<file path="src/rtl/add_sched_ctrl_pkg.sv">
// Shared types for the two-requester adder scheduler: op codes, FSM states, default width.
package add_sched_pkg;

  localparam int WIDTH_DEF = 8;

  typedef enum logic [1:0] {
    OP_ADD  = 2'b00,
    OP_ACC  = 2'b01,
    OP_CLR  = 2'b10,
    OP_HALF = 2'b11
  } op_e;

  typedef enum logic [1:0] {
    S_IDLE = 2'b00,
    S_EXEC = 2'b01,
    S_RESP = 2'b10
  } state_e;

endpackage

</file>
<file path="src/rtl/add_sched_ctrl_if.sv">
// Request/response handshake bundle for both requesters; index N selects the requester.
interface add_sched_ctrl_if
  import add_sched_pkg::*;
#(
  parameter int WIDTH = WIDTH_DEF
) ();

  logic [1:0]            req_valid;
  logic [1:0]            req_ready;
  logic [1:0][1:0]       req_op;
  logic [1:0][WIDTH-1:0] req_x;
  logic [1:0][WIDTH-1:0] req_y;
  logic [1:0]            rsp_valid;
  logic [1:0]            rsp_ready;
  logic [1:0][WIDTH-1:0] rsp_sum;
  logic [1:0]            rsp_cout;

  modport master (
    output req_valid, req_op, req_x, req_y, rsp_ready,
    input  req_ready, rsp_valid, rsp_sum, rsp_cout
  );

  modport slave (
    input  req_valid, req_op, req_x, req_y, rsp_ready,
    output req_ready, rsp_valid, rsp_sum, rsp_cout
  );

endinterface

</file>
<file path="src/rtl/add_sched_ctrl_add_unit.sv">
// Combinational WIDTH-bit adder with a bit-0 half-add mode.
module add_unit
  import add_sched_pkg::*;
#(
  parameter int WIDTH = WIDTH_DEF
) (
  input  logic [WIDTH-1:0] a,
  input  logic [WIDTH-1:0] b,
  input  logic             half,
  output logic [WIDTH-1:0] sum,
  output logic             cout
);

  logic [WIDTH:0] full;

  always_comb begin
    full = {1'b0, a} + {1'b0, b};
    if (half) begin
      sum  = {{(WIDTH-1){1'b0}}, a[0] ^ b[0]};
      cout = a[0] & b[0];
    end else begin
      sum  = full[WIDTH-1:0];
      cout = full[WIDTH];
    end
  end

endmodule

</file>
<file path="src/rtl/add_sched_ctrl.sv">
// Round-robin scheduler sharing one add_unit between two requesters,
// with one op in flight and a private accumulator per requester.
module add_sched_ctrl
  import add_sched_pkg::*;
#(
  parameter int WIDTH = WIDTH_DEF
) (
  input  logic            clk,
  input  logic            rst_n,
  input  logic            ena,
  add_sched_ctrl_if.slave bus,
  output logic            busy,
  output logic            last_grant
);

  state_e           state_q, state_d;
  logic             accept, grant_d, grant_q, last_grant_q;
  op_e              op_q;
  logic [WIDTH-1:0] x_q, y_q, sum_q;
  logic             cout_q;
  logic [WIDTH-1:0] a_s, b_s, unit_sum;
  logic             half_s, unit_cout;
  logic [WIDTH-1:0] acc_rd [2];

  // Contest: a lone requester wins; on a tie the one not granted last time wins.
  always_comb begin
    grant_d = (&bus.req_valid) ? ~last_grant_q : bus.req_valid[1];
    accept  = (state_q == S_IDLE) && ena && (|bus.req_valid);
  end

  always_ff @(posedge clk or negedge rst_n) begin
    if (!rst_n) state_q <= S_IDLE;
    else        state_q <= state_d;
  end

  always_comb begin
    state_d = state_q;
    case (state_q)
      S_IDLE: if (accept) state_d = S_EXEC;
      S_EXEC: state_d = S_RESP;
      S_RESP: if (bus.rsp_ready[grant_q]) state_d = S_IDLE;
      default: state_d = S_IDLE;
    endcase
  end

  always_comb begin
    for (int i = 0; i < 2; i++) begin
      bus.req_ready[i] = rst_n && accept && (grant_d == 1'(i));
      bus.rsp_valid[i] = (state_q == S_RESP) && (grant_q == 1'(i));
      bus.rsp_sum[i]   = sum_q;
      bus.rsp_cout[i]  = cout_q;
    end
    busy       = (state_q != S_IDLE);
    last_grant = last_grant_q;
  end

  // ACC feeds the granted accumulator into the a-side; y is unused then.
  always_comb begin
    a_s    = x_q;
    b_s    = y_q;
    half_s = (op_q == OP_HALF);
    if (op_q == OP_ACC) begin
      a_s = acc_rd[grant_q];
      b_s = x_q;
    end
  end

  add_unit #(.WIDTH(WIDTH)) u_add (
    .a    (a_s),
    .b    (b_s),
    .half (half_s),
    .sum  (unit_sum),
    .cout (unit_cout)
  );

  always_ff @(posedge clk or negedge rst_n) begin
    if (!rst_n) begin
      grant_q      <= 1'b0;
      last_grant_q <= 1'b1;
      op_q         <= OP_ADD;
      x_q          <= '0;
      y_q          <= '0;
      sum_q        <= '0;
      cout_q       <= 1'b0;
    end else begin
      if (accept) begin
        grant_q      <= grant_d;
        last_grant_q <= grant_d;
        op_q         <= op_e'(bus.req_op[grant_d]);
        x_q          <= bus.req_x[grant_d];
        y_q          <= bus.req_y[grant_d];
      end
      if (state_q == S_EXEC) begin
        sum_q  <= (op_q == OP_CLR) ? '0   : unit_sum;
        cout_q <= (op_q == OP_CLR) ? 1'b0 : unit_cout;
      end
    end
  end

  generate
    for (genvar gi = 0; gi < 2; gi++) begin : g_acc
      logic [WIDTH-1:0] acc_q;

      always_ff @(posedge clk or negedge rst_n) begin
        if (!rst_n) begin
          acc_q <= '0;
        end else if (state_q == S_EXEC && grant_q == 1'(gi)) begin
          if (op_q == OP_ACC)      acc_q <= unit_sum;
          else if (op_q == OP_CLR) acc_q <= '0;
        end
      end

      assign acc_rd[gi] = acc_q;
    end
  endgenerate

endmodule
</file>
<file path="src/flat_wrapper.sv">
// flat-port wrapper written by rule: the top's interface ports become plain ports
module add_sched_ctrl_flat import add_sched_pkg::*;
#(
  parameter int WIDTH = WIDTH_DEF
)
  (clk, rst_n, ena, busy, last_grant, bus_req_valid, bus_req_op, bus_req_x, bus_req_y, bus_rsp_ready, bus_req_ready, bus_rsp_valid, bus_rsp_sum, bus_rsp_cout);
  add_sched_ctrl_if #(.WIDTH(WIDTH)) bus_i ();
  input  logic clk;
  input  logic rst_n;
  input  logic ena;
  output logic busy;
  output logic last_grant;
  input wire logic [$bits(bus_i.req_valid)-1:0] bus_req_valid;
  input wire logic [$bits(bus_i.req_op)-1:0] bus_req_op;
  input wire logic [$bits(bus_i.req_x)-1:0] bus_req_x;
  input wire logic [$bits(bus_i.req_y)-1:0] bus_req_y;
  input wire logic [$bits(bus_i.rsp_ready)-1:0] bus_rsp_ready;
  output wire logic [$bits(bus_i.req_ready)-1:0] bus_req_ready;
  output wire logic [$bits(bus_i.rsp_valid)-1:0] bus_rsp_valid;
  output wire logic [$bits(bus_i.rsp_sum)-1:0] bus_rsp_sum;
  output wire logic [$bits(bus_i.rsp_cout)-1:0] bus_rsp_cout;
  assign bus_i.req_valid = bus_req_valid;
  assign bus_i.req_op = bus_req_op;
  assign bus_i.req_x = bus_req_x;
  assign bus_i.req_y = bus_req_y;
  assign bus_i.rsp_ready = bus_rsp_ready;
  assign bus_req_ready = bus_i.req_ready;
  assign bus_rsp_valid = bus_i.rsp_valid;
  assign bus_rsp_sum = bus_i.rsp_sum;
  assign bus_rsp_cout = bus_i.rsp_cout;
  add_sched_ctrl #(.WIDTH(WIDTH)) u_core (.clk(clk), .rst_n(rst_n), .ena(ena), .bus(bus_i), .busy(busy), .last_grant(last_grant));
endmodule
</file>
<file path="config.mk">
export PLATFORM = ihp-sg13g2
export DESIGN_NAME = add_sched_ctrl_flat
export DESIGN_NICKNAME = d
export VERILOG_FILES = /design/src/rtl/add_sched_ctrl_pkg.sv /design/src/rtl/add_sched_ctrl_if.sv /design/src/rtl/add_sched_ctrl_add_unit.sv /design/src/rtl/add_sched_ctrl.sv /design/src/flat_wrapper.sv
export SDC_FILE = /design/constraint.sdc
export NUM_CORES = 1
export LEC_CHECK = 0
export ABC_AREA = 1
export BUFFER_PORTS_ARGS = -buffer_cell sg13g2_buf_2
export CAP_MARGIN = 20
export CORE_MARGIN = 30
export CORE_UTILIZATION = 57
export CTS_BUF_LIST = sg13g2_buf_8
export CTS_CLUSTER_DIAMETER = 200
export DETAILED_ROUTE_END_ITERATION = 8
export PLACE_DENSITY = 0.84
export SKIP_CTS_REPAIR_TIMING = 1
export SYNTH_ARGS = -nofsm -noshare
export SYNTH_HDL_FRONTEND = slang
export SYNTH_HIERARCHICAL = 1
export SYNTH_SLANG_ARGS = --single-unit
</file>
<file path="constraint.sdc">
create_clock -name clk -period 2.4 [get_ports clk]
set_input_delay 0.24 -clock clk [delete_from_list [all_inputs] [get_ports clk]]
set_output_delay 0.24 -clock clk [all_outputs]
set_load 0.01 [all_outputs]
</file>
======== Word level (Yosys, flattened, before mapping) ========
Cells that the tools add are included.
operators by class
  $add $sub $neg .......................... 1
  order comparisons ....................... 3
  eq/ne operators ......................... 7
  mux-type cells .......................... 23
  bitwise gates (word level) .............. 6
  reductions and logical operators ........ 17
operators by type and width
  kind                                                         count
  two-way mux 8 bit                                            13
  adder 8 x 8 -> 9 bit                                         1
  logical AND 1 bit                                            9
  two-way mux 2 bit                                            4
  AND reduction 2 bit                                          4
  == test 2 bit (second input constant)                        3
  case mux 2 bit (3 select lines)                              1
  two-way mux 1 bit                                            5
  == test 2 x 1 -> 1 bit (second input constant)               2
  less-than comparator 1 x 2 -> 1 bit (second input constant)  2
  inequality test 2 x 1 -> 1 bit (second input constant)       2
  nonzero test 2 bit                                           2
  inverter 1 bit                                               3
  greater-or-equal comparator 2 bit (second input constant)    1
  zero test 2 bit                                              1
  inverter 1 -> 2 bit                                          1
  OR reduction 2 bit                                           1
  bitwise AND 1 bit                                            1
  XOR 1 bit                                                    1
storage, ports and cells
  bits in registers ....................... 47
  output and inout bits ................... 24

======== Depth between registers and ports, before layout ========
Gate-level depths: netlist of run 1.
  depth in word-level cells ............... 8
  gate-level depth with buffers ........... 21
  depth with buffers taken out ............ 20

======== Modules after synthesis ========
The synthesis of run 1 kept the hierarchy.
by module, submodules not included
  module          instances  cells an instance  area an instance (um2)  sequential area each (um2)
  add_sched_ctrl  1          343                4659.1                  2302.5
  add_unit        1          53                 497.1                   0.0

======== Worst setup path after synthesis of run 1 ========
OpenSTA, ideal clock, no wires.
  path kind ............................... reg-to-reg
  start ................................... register u_core.op_q[1]
  end ..................................... register u_core.g_acc[0].acc_q[7]
  library setup time ...................... 0.120 ns
  data arrival time ....................... 1.651 ns
  path slack .............................. 0.629 ns
  cell stages (with the launch flop) ...... 21
  buffers on the path ..................... 1
  path through ............................ dfrbpq_1 inv_1 nand2_2 buf_1 o21ai_1 nand2_2 o21ai_1 nand2_2 nand2_2 nand2_2 nand2_2 nand2_2 nand2_2 nand2_2 nand2_2 nand2_2 nand3_1 nand2_1 nor2b_1 nand4_1 nand2_1
on the way
  word-level cells in the longest chain between the ends .. 5
  elaborated cells between the ends (all ways) .. 10
  classes of those cells .................. add/sub: 1; eq/ne: 3; mux: 4; reduce/logical: 2
RTL lines
  element                 RTL line                       RTL
  from (decl)             add_sched_ctrl.sv:18           op_e op_q;
  from (signal assigned)  add_sched_ctrl.sv:89           op_q <= op_e'(bus.req_op[grant_d]);
  == test 2 x 1 -> 1 bit  add_sched_ctrl.sv:62           if (op_q == OP_ACC) begin
  two-way mux 8 bit       add_sched_ctrl.sv:62
  via u_core.b_s[0]       add_sched_ctrl.sv:21           logic [WIDTH-1:0] a_s, b_s, unit_sum;
  adder 8 x 8 -> 9 bit    add_sched_ctrl_add_unit.sv:17  full = {1'b0, a} + {1'b0, b};
  two-way mux 8 bit       add_sched_ctrl_add_unit.sv:18  if (half) begin
  via u_core.unit_sum[7]  add_sched_ctrl.sv:21
  two-way mux 8 bit       add_sched_ctrl.sv:108          if (op_q == OP_ACC) acc_q <= unit_sum;
  to (signal assigned)    add_sched_ctrl.sv:108
  to (decl)               add_sched_ctrl.sv:102          logic [WIDTH-1:0] acc_q;
The timed path passes the listed nets, and every way through them passes these cells.
A chain may end at the register's enable or synchronous reset.

======== Final worst setup path of run 1 ========
  start ................................... register u_core.op_q[1]
  end ..................................... register u_core.g_acc[1].acc_q[7]
on the way
  word-level cells in the longest chain between the ends .. 5
  elaborated cells between the ends (all ways) .. 10
  classes of those cells .................. add/sub: 1; eq/ne: 3; mux: 4; reduce/logical: 2
RTL lines
  element                 RTL line
  == test 2 x 1 -> 1 bit  add_sched_ctrl.sv:62
  two-way mux 8 bit       add_sched_ctrl.sv:62
  via u_core.a_s[4]       add_sched_ctrl.sv:21
  adder 8 x 8 -> 9 bit    add_sched_ctrl_add_unit.sv:17
  two-way mux 8 bit       add_sched_ctrl_add_unit.sv:18
  via u_core.unit_sum[7]  add_sched_ctrl.sv:21
  two-way mux 8 bit       add_sched_ctrl.sv:108
  to (signal assigned)    add_sched_ctrl.sv:108
  to (decl)               add_sched_ctrl.sv:102
The timed path passes the listed nets, and every way through them passes these cells.

==> results of run 1 <==
-- power groups by stage --
| stage | registers (mW) | logic (mW) | clock network, mW |
|---|---|---|---|
| detailed placement | 1.66 | 1.50 | 0 |
| global placement | 1.66 | 1.46 | 0 |
| floorplan | 1.63 | 1.12 | 0 |
| CTS | 1.65 | 1.50 | 0.462 |
| global route | 1.68 | 1.68 | 0.493 |
| finish | 1.65 | 1.50 | 0.451 |
-- routing by layer --
| layer | global-route usage (%) | vias up | part of all wire, % |
|---|---|---|---|
| Metal4 | 0 | 0 | 1.7 |
| Metal3 | 10.9 | 36 | 53 |
| Metal1 | - | 1457 | - |
| Metal2 | 11.6 | 1153 | 45 |
| Metal5 | 0 | - | 0 |
-- cell usage after synthesis --
library cell / number / area, sq um
o21ai_1: 25 / 227
nor3_2: 1 / 16.3
nand2_2: 14 / 152
nand4_1: 16 / 174
nor3_1: 3 / 27.2
a21oi_1: 8 / 72.6
nand2_1: 154 / 1120
inv_1: 26 / 142
nand3b_1: 1 / 12.7
dfrbpq_1: 47 / 2300
buf_4: 1 / 14.5
nand3_1: 32 / 290
buf_2: 10 / 90.7
buf_1: 20 / 145
a22oi_1: 8 / 86.8
inv_2: 4 / 29.0
nand2b_1: 3 / 27.2
xor2_1: 6 / 87.1
nor2_1: 7 / 50.8
nor2b_1: 10 / 90.7
-- placed cells by master (no fill, tap or decap), drive strengths merged --
cell type,n
nand2,168
buf,110
dfrbpq,47
nand3,32
inv,31
o21ai,25
nand4,16
nor2b,10
a21oi,8
a22oi,8
nor2,7
xor2,6
nor3,4
nand2b,3
nand3b,1
-- worst max-delay path: stages (launching register included) --
cell,delay (ps)
dfrbpq_1,210
inv_1,50
nand2_2,60
buf_1,140
buf_1,170
buf_1,150
a21oi_1,50
a22oi_1,130
xor2_1,190
nand2_2,90
nand2_2,40
nand2_2,50
nand2_2,40
nand2_2,70
nand3_1,50
nand2_1,50
nor2b_1,110
nand4_1,140
nand2_1,60
-- final timing paths --
path / start / depth (start not counted) / slack (ps) / endpoint
max reg2reg: u_core/op_q[1]$_DFFE_PN0P_ / 18 / 430 / u_core/g_acc[1].acc_q[7]$_DFFE_PN0P_
min reg2reg: u_core/x_q[3]$_DFFE_PN0P_ / 2 / 290 / u_core/x_q[3]$_DFFE_PN0P_
min in group clk: u_core/x_q[3]$_DFFE_PN0P_ / 2 / 290 / u_core/x_q[3]$_DFFE_PN0P_
min: rst_n / 1 / 280 / u_core/sum_q[5]$_DFFE_PN0P_
max: u_core/op_q[1]$_DFFE_PN0P_ / 18 / 430 / u_core/g_acc[1].acc_q[7]$_DFFE_PN0P_
max in group asynchronous: rst_n / 3 / 1580 / u_core/x_q[3]$_DFFE_PN0P_
-- kinds of logic (layout without fill, tap and decap cells) --
| logic type | Yosys count | after routing | share of synthesized area [%] |
|---|---|---|---|
| AO/OA/AOI/OAI | 41 | 41 | 7.49 |
| XOR/XNOR | 6 | 6 | 1.69 |
| buffers and inverters | 61 | 141 | 8.16 |
| flip-flops | 47 | 47 | 44.7 |
| AND/OR/NAND/NOR | 241 | 241 | 38.0 |
-- state kept, by name, summed over array words and instances, names as in the netlist --
register / flops
u_core/g_acc.acc_q: 16
u_core/sum_q: 8
u_core/x_q: 8
u_core/y_q: 8
u_core/op_q: 2
u_core/state_q: 2
u_core/cout_q: 1
u_core/grant_q: 1
u_core/last_grant: 1
-- through the flow --
step	utilization (%)	power [mW]	cell area [sq um]
finish	66.9	3.61	5980
global route	66.9	3.85	5980
CTS	66.9	3.62	5980
detailed placement	64.5	3.16	5760
global placement	64.5	3.12	5760
floorplan	-	2.75	5160
-- final cells by class --
type / count / area [sq um]
Fill cell: 453 / 2960
Multi-Input combinational cell: 288 / 2430
Sequential cell: 47 / 2300
Timing Repair Buffer: 101 / 855
Clock buffer: 9 / 212
Inverter: 30 / 171
Clock inverter: 1 / 5.44
==> flow_summary.yaml, run 1 <==
run_status:
  status: "finished, final reports clean"
floorplanning:
  rows: 25
  taps: 0
  core_sq_um: 8940
  die_area_sq_um: 24100
  io_pins: 67
  die_w_um: 155
  die_h_um: 155
  initial_core_util_pct: 57.7
yosys:
  yosysWarnings: 5
  ys_ff_latch: 47
  synth_fp_nets: 439
  ys_types: 20
  syn_area_sq_um: 5160
  avgSynthCellArea_sq_um: 13.0
  seq_area_frac_synth_pct: 44.7
  synth_cells: 396
cells_and_area:
  drive_gt1_share_pct: 20.0
  diodes: 0
  instances_no_fill: 476
  layout.nets: 520
  area.growth.synth_to_final_pct: 15.9
global_route:
  grt_overflow_total: 0
  antenna_found_initial: 0
  grt_max_degree: 9
  grtUsageTotal_pct: 5.64
  grt_pass1_wl_um: 15400
  grt_pass1_vias: 2676
placement:
  place_ws_ps: 465
  dp.cells: 466
  gp_congestion: 0.559
  hpwl_um: 8490
  port_buffers: 66
clocking:
  cts_buffers: 9
  path_clk_slew_ps: 30
  clk_path_buf_depth: 2
  clk_latency_ps: 170
  cts_tree: "done"
  cts_root_buf: "buf_8"
  clkSinkCount: 47
  h-tree-depth: 3
pwr:
  comb_power_share_pct: 41.6
  p_clk_share_pct: 12.5
  intPower_mw: 2.37
  leakagePower_nw: 219
  seq_power_share_pct: 45.9
  power.switching_mw: 1.23
  vdd_ir_drop_max_uv: 7470
  power_density_nw_per_um2: 603
  switching_share_pct: 34.2
timing:
  setup_tns_ps: 0
  period_share_pct: 82.2
  relSlewSlack_pct: 86.8
  period_needed_ps: 1970
  max_freq_mhz: 507
  fin_ws_ps: 428
  skew_ps: 2.23
  hold_ws_ps: 285
  worstMarginPinSlew_ps: 332
  hold_viol: 0
  maxSlewViolCount: 0
  rsz0062_at_grt: "false"
  setup_violations: 0
  drv_fanout: 0
detailed_routing:
  wire_per_inst_um: 20.9
  drc_errors: 0
  drt_iter0_drc: 137
  finalWirelength_um: 9950
  drtPass1Iterations: 4
  wl_metal4_um: 171
  vias: 2646
  dr_wl_metal3_um: 5320
  antenna_left: 0
  wl_metal2_um: 4460
  drt-vias-per-instance: 5.56
critical_path:
  cp_max_fo: 8
  end_kind: "flip-flop"
  arrival_ps: 2030
  cp_data_required_time_ps: 2450
  setup.worst_path.class: "flip-flop to flip-flop"
  cp-start-kind: "flip-flop"
worst_hold_path:
  min_path_type: "input port to asynchronous set/reset pin"
job:
  drv_cap: 0
(Power assumes the default switching activity.)
==> inputs of run 2 (changes only) <==
--- a/config.mk
+++ b/config.mk
@@ -9,11 +9,11 @@
 export BUFFER_PORTS_ARGS = -buffer_cell sg13g2_buf_2
 export CAP_MARGIN = 20
 export CORE_MARGIN = 30
-export CORE_UTILIZATION = 57
+export CORE_UTILIZATION = 51
 export CTS_BUF_LIST = sg13g2_buf_8
 export CTS_CLUSTER_DIAMETER = 200
 export DETAILED_ROUTE_END_ITERATION = 8
-export PLACE_DENSITY = 0.84
+export PLACE_DENSITY = 0.79
 export SKIP_CTS_REPAIR_TIMING = 1
 export SYNTH_ARGS = -nofsm -noshare
 export SYNTH_HDL_FRONTEND = slang
==> constraint.sdc (replaced) <==
create_clock -name clk -period 1.7 [get_ports clk]
set_input_delay 0.17 -clock clk [delete_from_list [all_inputs] [get_ports clk]]
set_output_delay 0.17 -clock clk [all_outputs]
set_load 0.01 [all_outputs]
==> flow_summary.yaml, run 2 (synthesized netlist as in run 1, its figures left out) <==
cells_and_area:
  layout.nets: 542
  drive_gt1_share_pct: 20.9
  postLayoutCellArea_sq_um: 6200
  final_cell_mix: "nand2_1, buf_2, buf_1"
  final.fill_count: 545
  mostFrequentLayoutCell: "nand2_1"
  area.growth.synth_to_final_pct: 20.3
  instances_no_fill: 498
  largest_reg_flops: 16
  regMostFlops: "u_core/g_acc.acc_q"
  final_core_util_pct: 63.2
  diodes: 0
placement:
  dp.cells: 479
  gp_congestion: 0.547
  hpwl_um: 8790
  place_area_sq_um: 5890
  port_buffers: 66
  place_ws_ps: -128
timing:
  setup_violations: 7
  rsz0062_at_grt: "true"
  hold_viol: 0
  skew_ps: 3.88
  fin_ws_ps: -69.3
  drv_fanout: 0
  worstMarginPinSlew_ps: 381
  period_needed_ps: 1770
  relSlewSlack_pct: 84.8
  max_freq_mhz: 565
  maxSlewViolCount: 0
  period_share_pct: 104
critical_path:
  arrival_ps: 1820
  worst_path_most_repeated_cell: "nand2_2"
  max_stage_delay_ps: 190
  cp_max_fo: 7
  cp-start-kind: "flip-flop"
  cp_data_required_time_ps: 1750
  end_kind: "flip-flop"
  setup.worst_path.class: "flip-flop to flip-flop"
  crit_path_top_delay_cell: "dfrbpq_2"
  path_cells: "inv_2 -> nand2_2 -> buf_8 -> a21oi_1 -> a22oi_1 -> nor2_2 -> o21ai_1 -> nand2_2 -> nand2_2 -> nand2_2 -> nand2_2 -> nand2_2 -> nand2_2 -> nand2_2 -> nand2_2 -> nand2_2 -> nand2_1 -> nand2_1 -> nor2b_2 -> nand3_1 -> o21ai_1"
worst_hold_path:
  min_path_type: "input port to flip-flop"
detailed_routing:
  drt-vias-per-instance: 5.57
  antenna_left: 0
  finalWirelength_um: 10600
  wire_per_inst_um: 21.2
  vias: 2772
  drtPass1Iterations: 4
  drt_iter0_drc: 137
  drc_errors: 0
clocking:
  cts_tree: "done"
  clkSinkCount: 47
  h-tree-depth: 3
  cts_buffers: 9
  clk_latency_ps: 180
  cts_root_buf: "buf_8"
  path_clk_slew_ps: 30
  clk_path_buf_depth: 2
global_route:
  grt_max_degree: 9
  grt_pass1_wl_um: 16400
  grt_overflow_total: 0
  grt_pass1_vias: 2798
  grtUsageTotal_pct: 5.54
  antenna_found_initial: 0
pwr:
  power.switching_mw: 1.83
  seq_power_share_pct: 43.7
  switching_share_pct: 34.3
  intPower_mw: 3.51
  vdd_ir_drop_max_uv: 22100
  leakagePower_nw: 255
  p_clk_share_pct: 12.2
  comb_power_share_pct: 44.0
  power_density_nw_per_um2: 861
floorplanning:
  die_area_sq_um: 25800
  die_h_um: 161
  rows: 26
  die_w_um: 161
  core_sq_um: 9810
  io_pins: 67
  initial_core_util_pct: 52.6
  taps: 0
run_status:
  status: "finished, violations left"
  violations: "negative setup slack"
job:
  drv_cap: 0
[run 2: cell types whose count changed in the layout (fill, tap and decap cells not counted), sizes merged]
cell	change
buf	+22
[run 2: layer usage]
| metal | track usage (%) | wire length, um | up-vias |
|---|---|---|---|
| Metal1 | - | - | 1508 |
| Metal2 | 12.0 | 4930 | 1232 |
| Metal3 | 10.3 | 5480 | 32 |
| Metal4 | 0 | 153 | 0 |
| Metal5 | 0 | 0 | - |
[run 2: power by group through the flow]
stage	Clock (mW)	Sequential, mW	Combinational (mW)
final	0.653	2.33	2.35
after CTS	0.665	2.33	2.23
after floorplan	0	2.30	1.62
after global placement	0	2.33	2.16
after detailed placement	0	2.34	2.23
after global routing	0.709	2.37	2.62
[run 2: area by class of cell]
| class | instances | area (sq um) | area share [%] |
|---|---|---|---|
| flip-flops and latches | 47 | 2310 | 37.2 |
| clock inverters | 1 | 5.44 | 0.0877 |
| repair buffers | 123 | 1060 | 17.1 |
| multi-input cells | 288 | 2440 | 39.4 |
| inverters | 30 | 172 | 2.78 |
| clock buffers | 9 | 212 | 3.42 |
[run 2: stage by stage]
step           hold slack (ps)  power (mW)  setup TNS [ps]
3_5_place_dp               282        4.57            -637
4_1_cts                    195        5.23            -723
5_1_grt                    213        5.70           -1470
3_3_place_gp               280        4.49               0
6_report                   204        5.34            -390
2_1_floorplan              266        3.92           -9.92
[run 2: path summary, 6_finish.rpt]
path	slack, ps	to	cells past startpoint	from
max in group asynchronous	930	u_core/sum_q[1]$_DFFE_PN0P_	3	rst_n
worst max-delay path	-70	u_core/sum_q[7]$_DFFE_PN0P_	21	u_core/op_q[1]$_DFFE_PN0P_
min in group asynchronous	220	u_core/x_q[4]$_DFFE_PN0P_	1	rst_n
worst min-delay path	200	u_core/state_q[0]$_DFFE_PN0P_	3	ena
worst max register to register	-70	u_core/sum_q[7]$_DFFE_PN0P_	21	u_core/op_q[1]$_DFFE_PN0P_
worst min register to register	290	u_core/g_acc[1].acc_q[1]$_DFFE_PN0P_	2	u_core/g_acc[1].acc_q[1]$_DFFE_PN0P_
[run 2: worst max-delay path, delay by kind of cell (launching register included)]
family          cells  cell delay (ps)
buf+inv             2              140
flops               1              190
simple gates       15              960
compound gates      4              340
==> inputs of run 3 (changes only) <==
--- a/config.mk
+++ b/config.mk
@@ -5,7 +5,7 @@
 export SDC_FILE = /design/constraint.sdc
 export NUM_CORES = 1
 export LEC_CHECK = 0
-export ABC_AREA = 1
+export ABC_AREA = 0
 export BUFFER_PORTS_ARGS = -buffer_cell sg13g2_buf_2
 export CAP_MARGIN = 20
 export CORE_MARGIN = 30
@@ -13,7 +13,7 @@
 export CTS_BUF_LIST = sg13g2_buf_8
 export CTS_CLUSTER_DIAMETER = 200
 export DETAILED_ROUTE_END_ITERATION = 8
-export PLACE_DENSITY = 0.79
+export PLACE_DENSITY = 0.8
 export SKIP_CTS_REPAIR_TIMING = 1
 export SYNTH_ARGS = -nofsm -noshare
 export SYNTH_HDL_FRONTEND = slang
==> flow_summary.yaml, run 3 <==
job:
  drv_cap: 0
cells_and_area:
  final_cell_mix: "buf_2, dfrbpq_1, buf_1"
  final_core_util_pct: 64.9
  largest_reg_flops: 16
  layout.nets: 445
  regMostFlops: "u_core/g_acc.acc_q"
  area.growth.synth_to_final_pct: 23.2
  diodes: 0
  drive_gt1_share_pct: 24.3
  mostFrequentLayoutCell: "buf_2"
  instances_no_fill: 407
floorplanning:
  core_sq_um: 9120
  die_area_sq_um: 24700
  taps: 0
  die_h_um: 157
  io_pins: 67
  initial_core_util_pct: 52.6
  die_w_um: 157
  rows: 25
detailed_routing:
  wl_metal2_um: 5030
  drtPass1Iterations: 4
  finalWirelength_um: 9990
  drt-vias-per-instance: 5.72
  wl_metal4_um: 293
  vias: 2327
  dr_wl_metal3_um: 4670
  drc_errors: 0
  drt_iter0_drc: 100
  antenna_left: 0
  wire_per_inst_um: 24.5
worst_hold_path:
  min_path_type: "input port to asynchronous set/reset pin"
critical_path:
  arrival_ps: 1800
  path_cells: "inv_4 -> nor2_2 -> buf_2 -> nand2_2 -> o21ai_1 -> nand4_1 -> and4_1 -> a221oi_1 -> buf_2 -> o21ai_1 -> mux2_1 -> and2_1 -> mux2_1"
  cp-start-kind: "flip-flop"
  r2r_setup_slack_ps: -40
  setup.worst_path.class: "flip-flop to flip-flop"
  crit_path_top_delay_cell: "dfrbpq_2"
  cp_max_fo: 6
  cp_data_required_time_ps: 1760
  reg2regPathDepth: 13
  end_kind: "flip-flop"
  max_stage_delay_ps: 200
timing:
  hold_viol: 0
  worstMarginPinSlew_ps: 399
  rsz0062_at_grt: "true"
  setup_violations: 11
  skew_ps: 4.83
  period_needed_ps: 1740
  drv_fanout: 0
  period_share_pct: 103
  max_freq_mhz: 573
  relSlewSlack_pct: 84.1
  hold_ws_ps: 186
  fin_ws_ps: -44.6
  maxSlewViolCount: 0
pwr:
  power_density_nw_per_um2: 890
  vdd_ir_drop_max_uv: 7440
  leakagePower_nw: 238
  total_power_mw: 5.26
global_route:
  gr-max-usage-layer: "Metal2"
  grt_max_degree: 9
  metal4_usage_pct: 0.224
  grt_pass1_wl_um: 15000
  grtUsagemetal2_pct: 12.7
  grt_pass1_vias: 2409
  grtUsageTotal_pct: 5.52
  antenna_found_initial: 0
  use_metal3_pct: 9.51
  grt_overflow_total: 0
placement:
  gp_congestion: 0.560
  hpwl_um: 8210
  dp.cells: 383
  port_buffers: 66
clocking:
  clk_latency_ps: 180
  clk_path_buf_depth: 2
  clkSinkCount: 47
  cts_root_buf: "buf_8"
  cts_tree: "done"
  path_clk_slew_ps: 30
  cts_buffers: 9
  h-tree-depth: 3
yosys:
  avgSynthCellArea_sq_um: 16.2
  ys.flop_type: "dfrbpq_1"
  syn_area_sq_um: 4800
  ys_types: 30
  synth.top_cell.area_share_pct: 48.0
  synth_most_common_cell: "dfrbpq_1"
  synth_fp_nets: 339
  synth_cells: 296
  ys_ff_latch: 47
  seq_area_frac_synth_pct: 48.0
  synthTopCellsByCount: "dfrbpq_1, o21ai_1, inv_1, a22oi_1, mux2_1"
  netlist.top_cell.by_area: "dfrbpq_1"
  synthTopCellsByArea: "dfrbpq_1, mux2_1, o21ai_1"
  yosysWarnings: 5
run_status:
  status: "finished, violations left"
  violations: "negative setup slack"
-- run 3: cell count changes after synthesis, sizes merged, moves of 9 or more --
cell	previous run	this run
a22oi	8	28
and2	0	13
buf	31	22
mux2	0	27
nand2	168	22
nand3	32	3
nand4	16	3
o21ai	25	37
-- run 3: cell type report --
cell class | instances | area [sq um]
Fill cell | 451 | 3200
Sequential cell | 47 | 2310
Multi-Input combinational cell | 195 | 2170
Timing Repair Buffer | 117 | 1010
Clock buffer | 9 | 212
Inverter | 32 | 181
Clock inverter | 7 | 38.1
-- run 3: kinds of logic after synthesis --
kind of cell	share of synthesized area, %
and+or+nand+nor	15.1
buffers and inverters	7.37
AOI/OAI and AO/OA	16.0
xor gates and xnor gates	3.33
DFF	48.0
muxes	10.2
-- run 3: final timing paths --
check / from / endpoint
worst max register to register: u_core/op_q[0]$_DFFE_PN0P_ / u_core/g_acc[0].acc_q[7]$_DFFE_PN0P_
worst max-delay path: u_core/op_q[0]$_DFFE_PN0P_ / u_core/g_acc[0].acc_q[7]$_DFFE_PN0P_
worst min-delay path: rst_n / u_core/last_grant$_DFFE_PN1P_
max in group asynchronous: rst_n / u_core/y_q[7]$_DFFE_PN0P_
min in group clk: bus_req_y[6] / u_core/y_q[6]$_DFFE_PN0P_
worst min register to register: u_core/y_q[6]$_DFFE_PN0P_ / u_core/y_q[6]$_DFFE_PN0P_
-- run 3: layer usage --
layer   part of all wire (%)  vias to the layer above
Metal1                     -                     1275
Metal2                    50                     1011
Metal3                    47                       41
Metal4                   2.9                        0
Metal5                     0                        -
-- run 3: critical path: cells and delay by family (launching register included) --
kind                   cells  cell delay [ps]
AOI/OAI and AO/OA          3              360
DFF                        1              200
buffers and inverters      3              280
and+or+nand+nor            5              540
muxes                      2              250
-- run 3: report_power, final --
part / internal, mW / switching (mW) / total (mW)
clock network: 0.401 / 0.281 / 0.683
registers: 2.12 / 0.146 / 2.26
logic: 1.09 / 1.23 / 2.32
total: 3.61 / 1.65 / 5.26
-- run 3: per-stage QoR --
step	area [sq um]	setup TNS (ps)	worst slack (ps)
after CTS	5830	-296	-54.7
after detailed placement	5580	-261	-46.6
after global placement	5580	0	13.6
final	5910	-261	-44.6
after global routing	5910	-1570	-153
after floorplan	4870	-366	-68.7
